### src/rtl/pipeline_stage_regs.sv
// Pipeline registers for PC, IF/ID and ID/EX with hazard-unit stall/flush control.
// Also keeps saturating stall/flush statistics and a stall watchdog.
//
// Ports:
//   clk, rst           rising-edge clock, async active-high reset
//   stall_F, stall_D   1 = advance/load, 0 = hold (PC, IF/ID)
//   flush_D, flush_E   1 = load bubble into IF/ID, ID/EX
//   pc_load, pc_target PC redirect (branch taken / return)
//   instr_F            instruction at pc_F
//   ctrl_D, rs/rt/rd_D decode outputs carried into ID/EX
//   pc_F               fetch address
//   instr_D, pc_plus1_D, valid_D          IF/ID contents
//   ctrl_E, rs/rt/rd_E, pc_plus1_E, valid_E  ID/EX contents
//   stall_cycles, flush_count             saturating statistics
//   hazard_timeout     sticky: PC frozen for MAX_STALL cycles
module pipeline_stage_regs #(
  parameter logic [7:0] RESET_PC  = 8'h00,
  parameter logic [7:0] NOP_INSTR = 8'h00,
  parameter int         CTRL_W    = 12,
  parameter int         CNT_W     = 16,
  parameter int         MAX_STALL = 8
) (
  input  logic              clk,
  input  logic              rst,
  input  logic              stall_F,
  input  logic              stall_D,
  input  logic              flush_D,
  input  logic              flush_E,
  input  logic              pc_load,
  input  logic [7:0]        pc_target,
  input  logic [7:0]        instr_F,
  input  logic [CTRL_W-1:0] ctrl_D,
  input  logic [1:0]        rs_D,
  input  logic [1:0]        rt_D,
  input  logic [1:0]        rd_D,
  output logic [7:0]        pc_F,
  output logic [7:0]        instr_D,
  output logic [7:0]        pc_plus1_D,
  output logic              valid_D,
  output logic [CTRL_W-1:0] ctrl_E,
  output logic [1:0]        rs_E,
  output logic [1:0]        rt_E,
  output logic [1:0]        rd_E,
  output logic [7:0]        pc_plus1_E,
  output logic              valid_E,
  output logic [CNT_W-1:0]  stall_cycles,
  output logic [CNT_W-1:0]  flush_count,
  output logic              hazard_timeout
);

  localparam int RUN_W = $clog2(MAX_STALL + 1);
  localparam logic [RUN_W-1:0] RUN_MAX = RUN_W'(MAX_STALL);

  logic [RUN_W-1:0] run_cnt;
  logic             frozen;

  // PC is frozen only when not stalled-open and not redirected
  assign frozen = !stall_F && !pc_load;

  always_ff @(posedge clk or posedge rst) begin
    if (rst) begin
      pc_F <= RESET_PC;
    end else if (pc_load) begin
      pc_F <= pc_target;
    end else if (stall_F) begin
      pc_F <= pc_F + 8'd1;
    end
  end

  always_ff @(posedge clk or posedge rst) begin
    if (rst) begin
      instr_D    <= NOP_INSTR;
      pc_plus1_D <= 8'h00;
      valid_D    <= 1'b0;
    end else if (flush_D) begin
      instr_D    <= NOP_INSTR;
      pc_plus1_D <= 8'h00;
      valid_D    <= 1'b0;
    end else if (stall_D) begin
      instr_D    <= instr_F;
      pc_plus1_D <= pc_F + 8'd1;
      valid_D    <= 1'b1;
    end
  end

  // A zeroed bundle clears reg_write/mem_read, so bubbles
  // never forward or trigger load-use stalls.
  always_ff @(posedge clk or posedge rst) begin
    if (rst) begin
      ctrl_E     <= '0;
      rs_E       <= 2'b00;
      rt_E       <= 2'b00;
      rd_E       <= 2'b00;
      pc_plus1_E <= 8'h00;
      valid_E    <= 1'b0;
    end else if (flush_E) begin
      ctrl_E     <= '0;
      rs_E       <= 2'b00;
      rt_E       <= 2'b00;
      rd_E       <= 2'b00;
      pc_plus1_E <= 8'h00;
      valid_E    <= 1'b0;
    end else begin
      ctrl_E     <= ctrl_D;
      rs_E       <= rs_D;
      rt_E       <= rt_D;
      rd_E       <= rd_D;
      pc_plus1_E <= pc_plus1_D;
      valid_E    <= valid_D;
    end
  end

  always_ff @(posedge clk or posedge rst) begin
    if (rst) begin
      stall_cycles <= '0;
      flush_count  <= '0;
    end else begin
      if (!stall_F && stall_cycles != '1)
        stall_cycles <= stall_cycles + 1'b1;
      if ((flush_D || flush_E) && flush_count != '1)
        flush_count <= flush_count + 1'b1;
    end
  end

  // Flag is raised on the edge where the run count
  // becomes MAX_STALL; run count saturates there.
  always_ff @(posedge clk or posedge rst) begin
    if (rst) begin
      run_cnt        <= '0;
      hazard_timeout <= 1'b0;
    end else if (frozen) begin
      if (run_cnt != RUN_MAX)
        run_cnt <= run_cnt + 1'b1;
      if (run_cnt >= RUN_MAX - 1'b1)
        hazard_timeout <= 1'b1;
    end else begin
      run_cnt <= '0;
    end
  end

endmodule

### config.mk
export PLATFORM = asap7
export DESIGN_NAME = pipeline_stage_regs
export DESIGN_NICKNAME = d
export VERILOG_FILES = /design/src/rtl/pipeline_stage_regs.sv
export SDC_FILE = /design/constraint.sdc
export NUM_CORES = 1
export LEC_CHECK = 0
export ABC_AREA = 1
export BUFFER_PORTS_ARGS = -buffer_cell BUFx2_ASAP7_75t_R
export CAP_MARGIN = 10
export CORE_MARGIN = 1.5
export CORE_UTILIZATION = 35
export CORNER = BC
export CTS_CLUSTER_DIAMETER = 40
export DETAILED_ROUTE_END_ITERATION = 10
export PLACE_DENSITY_LB_ADDON = 0.1
export SETUP_SLACK_MARGIN = 40.0
export SLEW_MARGIN = 20
export SYNTH_ARGS = -nofsm -noshare
export SYNTH_HDL_FRONTEND = slang
export SYNTH_SLANG_ARGS = --single-unit
### constraint.sdc
# times in ps, capacitances in fF
create_clock -name clk -period 320 [get_ports clk]
set_clock_uncertainty 5 [all_clocks]
set_input_delay 16 -clock clk [delete_from_list [all_inputs] [get_ports clk]]
set_output_delay 16 -clock clk [all_outputs]
set_load 5 [all_outputs]
==> results of run 1 <==
-- through the flow --
| step | area (um2) | worst slack, ps | hold WS, ps |
|---|---|---|---|
| 3_3_place_gp | 83.9 | 97.9 | 22.4 |
| 5_1_grt | 93.9 | 78.8 | 0.109 |
| 6_report | 93.9 | 87.9 | 2.66 |
| 2_1_floorplan | 72.5 | 130 | 10.1 |
| 4_1_cts | 93.8 | 88.5 | 0.0721 |
| 3_5_place_dp | 83.9 | 91.0 | 22.6 |
-- state kept, by name (all words and copies together) (netlist names), 2 cells and up --
register,cells
ctrl_E,12
flush_count,16
instr_D,8
pc_F,8
pc_plus1_D,8
pc_plus1_E,8
rd_E,2
rs_E,2
rt_E,2
run_cnt,4
stall_cycles,16
-- layout make-up --
class,instances,area (um2),area share [%]
Tap cell,102,2.97,3.17
Tie cell,89,3.89,4.15
Sequential cell,89,33.7,35.9
Clock inverter,4,0.612,0.652
Multi-Input combinational cell,265,28.5,30.4
Inverter,121,5.45,5.81
Timing Repair Buffer,235,17.2,18.3
Clock buffer,12,1.46,1.55
-- layer usage --
metal / share of wire [%] / vias to the layer above / GRT usage (%)
M1: - / 1994 / -
M2: 39 / 2691 / 13.4
M3: 50 / 199 / 13.6
M4: 6.0 / 87 / 1.81
M5: 5.3 / 0 / 2.66
M6: 0 / 0 / 0
M7: 0 / - / 0
-- power by group through the flow --
stage | Combinational (mW) | Clock [mW] | Sequential (mW)
2_1_floorplan | 0.467 | 0 | 0.498
3_3_place_gp | 0.588 | 0 | 0.502
3_5_place_dp | 0.589 | 0 | 0.504
4_1_cts | 0.622 | 0.286 | 0.493
5_1_grt | 0.646 | 0.298 | 0.497
6_report | 0.615 | 0.278 | 0.492
-- cells by family after synthesis --
| kind of cell | Yosys count | synth area share (%) |
|---|---|---|
| and+or+nand+nor | 171 | 23.7 |
| buffers and inverters | 131 | 9.22 |
| DFF | 89 | 49.2 |
| AOI/OAI and AO/OA | 68 | 11.8 |
| xor gates and xnor gates | 26 | 6.07 |
| other | 1 | 0.0637 |
-- worst reg2reg max path, stage delays in order, from the launching register on --
cell	delay [ps]
DFFASRHQNx1	59
NOR2x2	17
NAND2x2	20
NOR2x2	21
AOI21x1	47
INVx2	32
NAND2x1	17
OAI21x1	10
-- final timing paths --
check	start	endpoint	slack, ps	cells past startpoint
setup / recovery	stall_cycles[2]$_DFFE_PP0P_	stall_cycles[13]$_DFFE_PP0P_	88	7
max in group asynchronous	rst	pc_F[4]$_DFFE_PP0P_	211	5
setup reg to reg	stall_cycles[2]$_DFFE_PP0P_	stall_cycles[13]$_DFFE_PP0P_	88	7
hold reg to reg	pc_plus1_D[3]$_DFFE_PP0P_	pc_plus1_E[3]$_DFF_PP0_	33	1
min in group asynchronous	rst	ctrl_E[2]$_DFF_PP0_	11	4
hold / removal	stall_D	pc_plus1_D[7]$_DFFE_PP0P_	3	4
-- synth_stat cells (all sizes together) --
library cell and number:
AND2 13, AND4 1, NAND2 54, BUF 10, OAI21 22, INV 121
AO221 2, NOR3 3, AND3 5, AO21 5, XOR2 26, AO22 14
TIEHI 1, NAND3 5, DFFASRHQN 89, OA21 4, OA211 1, AOI21 16
OR2 4, AOI22 4, NOR2 86
-- layout by cell type (no fill, tap or decap), types with 8 or more instances in the layout --
cell type and count:
INVx1 116, DFFASRHQNx1 89, AOI21x1 16, BUFx4 9, TIEHIx1 89, BUFx2 234
AO22x1 14, OAI21x1 22, AND2x2 13, XOR2x2 26, NOR2x1 78, NOR2x2 8
NAND2x1 50
==> results by group, run 1 <==
Run status
  • Status: finished clean

Worst setup path
  • Worst path top cell family by delay: simple AND/OR/NAND/NOR gates
  • Critical path, cell by cell: NOR2x2 -> NAND2x2 -> NOR2x2 -> AOI21x1 -> INVx2 -> NAND2x1 -> OAI21x1
  • Crit path capture type: flop
  • Max incr delay on CP: a little under 60 ps
  • Most used cell, CP: NOR2x2
  • WP data arrival: approximately 270 ps
  • Critical Path RT: roughly 360 ps
  • Slowest cell on crit path: DFFASRHQNx1
  • Crit path kind: flop to flop
  • CP Buf/Inv Count: 1
  • Startpoint types: flop
  • Maximum fanout along the worst path: 12

Synth
  • Yosys warnings: 1
  • Mapped Avg Cell Area: between 0.1 and 0.15 um2
  • Yosys top cell by area: DFFASRHQNx1
  • Synth top area cells: DFFASRHQNx1 (49%), NOR2x1 (9.9%), INVx1 (7.5%)
  • Synthesized flop and latch total: 89
  • Synthesized area: 68.6 um2
  • Share of the synthesized area in the top cell type: ~49%
  • Register area share after synthesis: between 40% and 50%
  • Synth Instances: ~500
  • Post-synth cell types: 27

Clock tree
  • CTS Buf Count: 9
  • CTS sink count: between 80 and 90
  • CTS Root Cell: BUFx4
  • H-Tree Depth: 3
  • CTS resizes: 0
  • Clock transition at path regs: 20 ps
  • Post-CTS Setup Bufs: 0
  • CTS tree: built
  • Clk buf depth: 2
  • Hold_buf cts: ~110
  • Clock latency on the worst-skew pair: about 49 ps

Global route
  • GRT Util Overall: between 6 and 7%
  • Pin count of the biggest net entering global routing: between 50 and 60
  • Vias in the first global route: 5134
  • Overflow after GRT: 0
  • Global-route wire length before repair: 2.39 mm

STA
  • Setup TNS: 0 ps
  • Fin crit share: 72.5%
  • Slew HR: approximately 59%
  • Min Tclk post-route: 232 ps
  • Worst-Margin Slew: between 100 and 150 ps
  • Final Hold Viols: 0
  • Pins Over Slew Limit: 0
  • Unrepaired setup endpoints after global routing: no
  • Final setup vio count: 0
  • Max Clk Rate: 4310 MHz

Die
  • Initial Utilization: 35.6%
  • Std cell rows: 51
  • Chip Width: 17.0 um
  • Core area: about 190 um2
  • Io pins: approximately 130
  • Die Ht: around 17 um
  • Die area: just under 300 um2

Layout
  • Fin util: a little under 50%
  • Final Instance Count excl. Fillers: roughly 920
  • # diodes: 0
  • Layout area overhead: 36.8%
  • Share of layout cells above drive strength 1: 38.8%
  • FILL cells: ~1100
  • Fin nets: approximately 850

Pwr
  • Comb power frac: approximately 44%
  • P_leak: between 40 and 50 nW
  • Clock power share: between 20% and 30%
  • Reg power frac: ~36%
  • Power Density: approximately 15000 nW/um2
  • Internal power: approximately 780 uW
  • Pwr Total: about 1.4 mW
  • Worst vdd ir: roughly 3000 uV
  • Switching portion of total power: 43.4%
  • Switch Pwr: between 600 and 700 uW

Detailed routing
  • Routed Wire Length: ~1.5 mm
  • Drt wl/cell: 1.62 um
  • # DRC: 0
  • Pre-Repair DR Iteration Count: 2
  • Post-route ant nets: 0
  • Vias after detailed routing: ~5000
  • 1st-iter DRT viols: 88
  • DR WL M3: roughly 740 um
  • M4 wire length: between 80 and 90 um
  • Vias per cell: 5.42
  • WL M2: roughly 580 um

Hold path
  • Worst hold path class: input port to flop

Place
  • GP Congestion: 0.555
  • Placed cell count: ~790
  • Detail Placement HPWL: 1.13 mm
  • Number of port buffers: between 100 and 150

Run
  • Max-cap violation count: 0
(Power assumes the default switching activity.)
==> inputs of run 2 (changes only) <==
==> constraint.sdc (replaced) <==
# times in ps, capacitances in fF
create_clock -name clk -period 200 [get_ports clk]
set_clock_uncertainty 5 [all_clocks]
set_input_delay 10 -clock clk [delete_from_list [all_inputs] [get_ports clk]]
set_output_delay 10 -clock clk [all_outputs]
set_load 5 [all_outputs]
==> run 2 against run 1 <==
Utilization is 8.3 points higher. Via count is 15% higher. Setup slack worse by 71 ps. Non-clock buffer count is 138 higher. Largest cell class unchanged. Hold slack worse by 2.6 ps. Highest routed layer unchanged. Largest power group unchanged. Final cell count is 15% higher. Total power is 95% higher. Critical path type unchanged. Routed wire length is 16% higher. Design area is 17% higher. Die area stayed put. First-iteration DRC count is 19% higher.
==> results by group, run 2 (synthesized netlist as in run 1, its figures left out) <==
Detailed routing
  • Drt wl/cell: 1.63 um (+0.86%)
  • Pre-Repair DR Iteration Count: 3 (+1)
  • Routed Wire Length: 1.72 mm (+16%)
  • DR WL M3: 917 um (+24%)
  • # DRC: 0 (unchanged)
  • WL M2: 596 um (+3.7%)
  • Vias per cell: 5.43 (+0.17%)
  • Post-route ant nets: 0 (unchanged)
  • 1st-iter DRT viols: 105 (+19%)
  • M4 wire length: 121 um (+36%)
  • Vias after detailed routing: 5729 (+15%)

Place
  • Detail Placement HPWL: 1.15 mm (+1.7%)
  • GP Congestion: 0.581 (+4.7%)
  • Place WS: 5.82 ps (-85.2 ps)
  • Number of port buffers: 125 (unchanged)

STA
  • Slew HR: 69.7% (+11 points)
  • Setup TNS: 0 ps (unchanged)
  • Min Tclk post-route: 183 ps (-49.5 ps)
  • Final Hold Viols: 0 (unchanged)
  • Pins Over Slew Limit: 0 (unchanged)
  • Fin crit share: 91.3% (+19 points)
  • Unrepaired setup endpoints after global routing: yes
  • Worst-Margin Slew: 96.9 ps (-35.4 ps)
  • Max Clk Rate: 5480 MHz (+27%)
  • Slack of the critical path: 17.4 ps (-70.5 ps)
  • Hold Slack: 0.0229 ps (-2.64 ps)
  • Final setup vio count: 0 (unchanged)

Worst setup path
  • Crit path to: flush_count[0]$_DFFE_PP0P_
  • Critical Path RT: 230 ps (-130 ps)
  • R2r setup slk: 17 ps (-71 ps)
  • WP data arrival: 213 ps (-59 ps)
  • Maximum fanout along the worst path: 5 (-7)
  • Startpoint types: flop
  • Crit path kind: flop to flop
  • Crit path capture type: flop
  • Worst setup startpoint: flush_count[4]$_DFFE_PP0P_
  • Launch point of the worst reg-to-reg path: flush_count[4]$_DFFE_PP0P_
  • Worst R2R Path Depth: 6 (-1)
  • Capturing point of the worst reg2reg path: flush_count[0]$_DFFE_PP0P_

Layout
  • Share of layout cells above drive strength 1: 53.5% (+15 points)
  • Layout area overhead: 59.9%
  • FILL cells: 1058 (-3.4%)
  • Fin nets: 989 (+16%)
  • Largest regs: flush_count (16), stall_cycles (16), ctrl_E (12)
  • Commonest non-fill, non-tap cell in the layout: BUFx2
  • # diodes: 0 (unchanged)
  • Commonest non-fill, non-tap cells in the layout: BUFx2 (242), BUFx3 (103), INVx1 (90), DFFASRHQNx1 (89), TIEHIx1 (89)

Die
  • Core area: 193 um2 (unchanged)
  • Die area: 289 um2 (unchanged)
  • Die Ht: 17.0 um (unchanged)
  • Chip Width: 17.0 um (unchanged)
  • Std cell rows: 51 (unchanged)
  • Initial Utilization: 35.6% (unchanged)
  • Io pins: 126 (unchanged)

Clock tree
  • CTS tree: built
  • Clock transition at path regs: 22 ps (+2 ps)
  • CTS Root Cell: BUFx4
  • H-Tree Depth: 3 (unchanged)
  • Clk buf depth: 2 (unchanged)
  • CTS sink count: 89 (unchanged)
  • CTS Buf Count: 9 (unchanged)
  • Clock latency on the worst-skew pair: 49 ps (about the same)

Pwr
  • Pwr Total: 2.71 mW (+95%)
  • P_leak: 62.0 nW (+40%)
  • Power Density: 24700 nW/um2 (+67%)
  • Worst vdd ir: 7890 uV (+160%)

Hold path
  • Worst hold path class: input port to asynchronous set/reset pin

Global route
  • Global-route wire length before repair: 2.67 mm (+12%)
  • Vias in the first global route: 5610 (+9.3%)
  • Pin count of the biggest net entering global routing: 47 (-9.6%)
  • Overflow after GRT: 0 (unchanged)
  • GRT Util Overall: 7.24% (+0.79 points)

Run status
  • Status: finished clean

Run
  • Max-cap violation count: 0 (unchanged)
[run 2: cell count changes in the layout (fill, tap and decap cells not counted), sizes merged]
cell / delta
BUF: +139
CKINVDC: -1
[run 2: power breakdown]
group / leakage [nW] / switching, mW / internal [mW]
registers: 9.94 / 0.0903 / 0.662
logic: 50.7 / 0.777 / 0.752
clock network: 1.35 / 0.241 / 0.186
total: 62.0 / 1.11 / 1.60
[run 2: metal layers]
layer / vias to the layer above / part of all wire, % / GRT usage, %
M2: 3104 / 35 / 14.3
M3: 256 / 53 / 16.1
M4: 99 / 7.0 / 2.29
M6: 0 / 0 / 0
M1: 2270 / - / -
M5: 0 / 5.0 / 2.40
M7: - / 0 / 0
[run 2: stage by stage]
step,std cells,utilization (%),area [um2]
global placement,810,44.9,86.5
global route,1055,57.0,110
CTS,1023,54.6,105
finish,1055,57.0,110
detailed placement,810,44.9,86.5
floorplan,574,-,73.5
[run 2: layout make-up]
class                           count  area, um2  share of cell area (%)
Inverter                          121       6.04                    5.50
Tie cell                           89       3.89                    3.55
Timing Repair Buffer              373       30.8                    28.1
Tap cell                          102       2.97                    2.71
Multi-Input combinational cell    265       30.6                    27.9
Clock inverter                      3      0.262                   0.239
Sequential cell                    89       33.7                    30.7
Clock buffer                       13       1.47                    1.34
[run 2: critical path: stages, from the launching register on]
cell and delay (ps):
DFFASRHQNx1 48, NOR2x1 16, NAND2x1 20, NOR2x2 17
AOI21x1 15, BUFx6f 21, XOR2x2 25
[run 2: worst min path at each step]
stage | startpoint | endpoint | slack, ps | depth (start not counted)
after floorplan | ctrl_D[0] | ctrl_E[0]$_DFF_PP0_ | 4 | 2
after global placement | rst | instr_D[5]$_DFFE_PP0P_ | 16 | 2
after detailed placement | rst | instr_D[4]$_DFFE_PP0P_ | 16 | 2
after CTS | instr_F[3] | instr_D[3]$_DFFE_PP0P_ | 0.3 | 5
after global routing | rst | stall_cycles[11]$_DFFE_PP0P_ | 1 | 5
final | rst | run_cnt[1]$_DFFE_PP0P_ | 0.02 | 5
[run 2: repair_timing]
action | in CTS | in global routing
gates resized for setup | 59 | 66
cloned | 1 | 0
setup endpoints to repair | 55 | 71
hold buffers | 138 | 1
pin swaps | 27 | 23
setup buffers | 58 | 31
endpoints found under the hold margin | 67 | 1
==> inputs of run 3 (changes only) <==
==> constraint.sdc (replaced) <==
# times in ps, capacitances in fF
create_clock -name clk -period 235 [get_ports clk]
set_clock_uncertainty 5 [all_clocks]
set_input_delay 11.75 -clock clk [delete_from_list [all_inputs] [get_ports clk]]
set_output_delay 11.75 -clock clk [all_outputs]
set_load 5 [all_outputs]
==> run 3 against run 2 <==
Combinational power shrank 38%. Global-route usage is 0.50 points lower. Largest power group unchanged. Non-clock buffer count is 89 lower. Critical endpoint is now flush_count[4]$_DFFE_PP0P_. Highest routed layer unchanged. Largest cell class unchanged.
==> results by group, run 3 (synthesized netlist as in run 1, its figures left out) <==
Run status
  • Status: finished clean

Pwr
  • Switch Pwr: 833 uW (-25%)
  • Reg power frac: 33.1% (+5.3 points)
  • Internal power: 1.13 mW (-29%)
  • Switching portion of total power: 42.4% (+1.5 points)
  • Clock power share: 18.9% (+3.1 points)
  • Worst vdd ir: 6220 uV (-21%)
  • Comb power frac: 48.1% (-8.3 points)
  • P_leak: 47.7 nW (-23%)
  • Power Density: 20100 nW/um2 (-19%)

Layout
  • FILL cells: 1062 (+0.38%)
  • Share of layout cells above drive strength 1: 42.2% (-11 points)
  • # diodes: 0 (unchanged)
  • Layout area overhead: 42.4%
  • Largest regs: flush_count (16), stall_cycles (16), ctrl_E (12)
  • Commonest non-fill, non-tap cell in the layout: BUFx2
  • Fin util: 50.8% (-6.2 points)
  • Commonest non-fill, non-tap cells in the layout: BUFx2 (258), INVx1 (116), DFFASRHQNx1 (89), TIEHIx1 (89), NOR2x1 (78)
  • Fin nets: 900 (-9.0%)

Global route
  • Overflow after GRT: 0 (unchanged)
  • Busiest layer in global routing: M3
  • Pin count of the biggest net entering global routing: 35 (-26%)
  • Vias in the first global route: 5263 (-6.2%)
  • M4 Track Usage GR: 2.01% (-0.27 points)
  • GRT Util Overall: 6.74% (-0.50 points)
  • M2 usage: 14.0% (-0.25 points)
  • Global-route wire length before repair: 2.49 mm (-6.9%)
  • M3 usage: 14.2% (-1.9 points)

Die
  • Core area: 193 um2 (unchanged)
  • Std cell rows: 51 (unchanged)
  • Chip Width: 17.0 um (unchanged)
  • Die Ht: 17.0 um (unchanged)
  • Die area: 289 um2 (unchanged)
  • Initial Utilization: 35.6% (unchanged)
  • Io pins: 126 (unchanged)

Detailed routing
  • # DRC: 0 (unchanged)
  • Post-route ant nets: 0 (unchanged)
  • WL M2: 592 um (-0.67%)
  • Drt wl/cell: 1.61 um (-1.6%)
  • Pre-Repair DR Iteration Count: 4 (+1)
  • 1st-iter DRT viols: 83 (-21%)
  • M4 wire length: 100 um (-17%)
  • DR WL M3: 774 um (-16%)
  • Vias per cell: 5.32 (-2.1%)
  • Vias after detailed routing: 5135 (-10%)
  • Routed Wire Length: 1.55 mm (-9.9%)

Clock tree
  • CTS resizes: 0 (-100%)
  • Clock latency on the worst-skew pair: 49 ps (about the same)
  • CTS Root Cell: BUFx4
  • Clock transition at path regs: 21 ps (about the same)
  • Clk buf depth: 2 (unchanged)
  • H-Tree Depth: 3 (unchanged)
  • CTS Buf Count: 9 (unchanged)
  • CTS sink count: 89 (unchanged)
  • CTS tree: built

Place
  • Number of port buffers: 125 (unchanged)
  • Detail Placement HPWL: 1.14 mm (-0.64%)
  • GP Congestion: 0.565 (-2.8%)

Run
  • Max-cap violation count: 0 (unchanged)

Worst setup path
  • R2r setup slk: 41 ps (+24 ps)
  • Capturing point of the worst reg2reg path: flush_count[4]$_DFFE_PP0P_
  • Max incr delay on CP: 50 ps (+2 ps)
  • Worst setup startpoint: flush_count[0]$_DFFE_PP0P_
  • Worst R2R Path Depth: 6 (unchanged)
  • Most used cell, CP: NOR2x2
  • Crit path capture type: flop
  • Critical Path RT: 264 ps (+34 ps)
  • Startpoint types: flop
  • Crit path kind: flop to flop
  • Critical path, cell by cell: NOR2x2 -> NAND2x2 -> NOR2x2 -> NAND2x1 -> AND2x2 -> XOR2x2
  • Slowest cell on crit path: DFFASRHQNx1
  • Launch point of the worst reg-to-reg path: flush_count[0]$_DFFE_PP0P_
  • WP data arrival: 223 ps (+10 ps)
  • Maximum fanout along the worst path: 6 (+1)

STA
  • Setup TNS: 0 ps (unchanged)
  • Unrepaired setup endpoints after global routing: yes
  • Min Tclk post-route: 194 ps (+11.0 ps)
  • Final Hold Viols: 0 (unchanged)
  • Pins Over Slew Limit: 0 (unchanged)
  • Max Clk Rate: 5160 MHz (-5.7%)
  • Fin crit share: 82.4% (-8.9 points)
  • Slew HR: 70.5% (+0.74 points)
  • Final setup vio count: 0 (unchanged)
  • Worst-Margin Slew: 94.5 ps (-2.38 ps)

Hold path
  • Hold worst-path end: pc_plus1_E[7]$_DFF_PP0_
  • Hold Path Cell Cnt: 3
  • Hold_sp: flush_E
  • Worst hold path class: input port to flop
run 3: critical path, delay by kind of cell, from the launching register on:
| kind | cells | cell delay [ps] |
|---|---|---|
| XOR/XNOR | 1 | 25 |
| AND/OR/NAND/NOR | 5 | 96 |
| flip-flops | 1 | 50 |
run 3: how the worst max path moves through the flow:
stage | end | slack (ps) | depth (start not counted)
final | flush_count[4]$_DFFE_PP0P_ | 41 | 6
after global routing | flush_count[11]$_DFFE_PP0P_ | 37 | 6
after CTS | flush_count[11]$_DFFE_PP0P_ | 41 | 6
after detailed placement | flush_count[14]$_DFFE_PP0P_ | 31 | 7
after global placement | flush_count[14]$_DFFE_PP0P_ | 33 | 7
after floorplan | flush_count[11]$_DFFE_PP0P_ | 45 | 6
run 3: routing by layer:
layer  share of wire [%]  vias up
M3                    50      216
M4                   6.4       83
M1                     -     2092
M2                    38     2744
M6                     0        0
M5                   5.4        0
M7                     0        -
run 3: power groups by stage:
stage          clock [mW]  sequential (mW)  combinational (mW)
3_3_place_gp            0            0.684               0.805
5_1_grt             0.397            0.656               0.987
4_1_cts             0.381            0.651               0.933
6_report            0.370            0.650               0.943
3_5_place_dp            0            0.685               0.805
2_1_floorplan           0            0.678               0.636
run 3: layout make-up:
class                           instances  area (um2)  share of cell area (%)
Clock inverter                          5       0.423                   0.432
Clock buffer                           11        1.39                    1.42
Tap cell                              102        2.97                    3.04
Sequential cell                        89        33.7                    34.5
Tie cell                               89        3.89                    3.98
Inverter                              121        5.45                    5.58
Timing Repair Buffer                  284        21.4                    21.9
Multi-Input combinational cell        265        28.5                    29.2
run 3: through the flow:
step / total power, mW / cell area [um2] / hold slack, ps / instances / worst slack (ps)
global placement: 1.49 / 84.5 / 18.1 / 797 / 32.8
global route: 2.04 / 97.8 / 0.601 / 966 / 37.1
finish: 1.96 / 97.8 / 1.62 / 966 / 41.4
detailed placement: 1.49 / 84.5 / 18.5 / 797 / 30.8
floorplan: 1.31 / 72.5 / 5.83 / 574 / 44.9
CTS: 1.97 / 97.3 / 0.000597 / 960 / 41.1
run 3: timing repair:
| action | 4_1_cts | 5_1_grt |
|---|---|---|
| hold buffers | 131 | 2 |
| pin swaps | 2 | 1 |
| setup buffers | 16 | 4 |
| setup endpoints to repair | 16 | 8 |
| hold endpoints to repair | 74 | 2 |
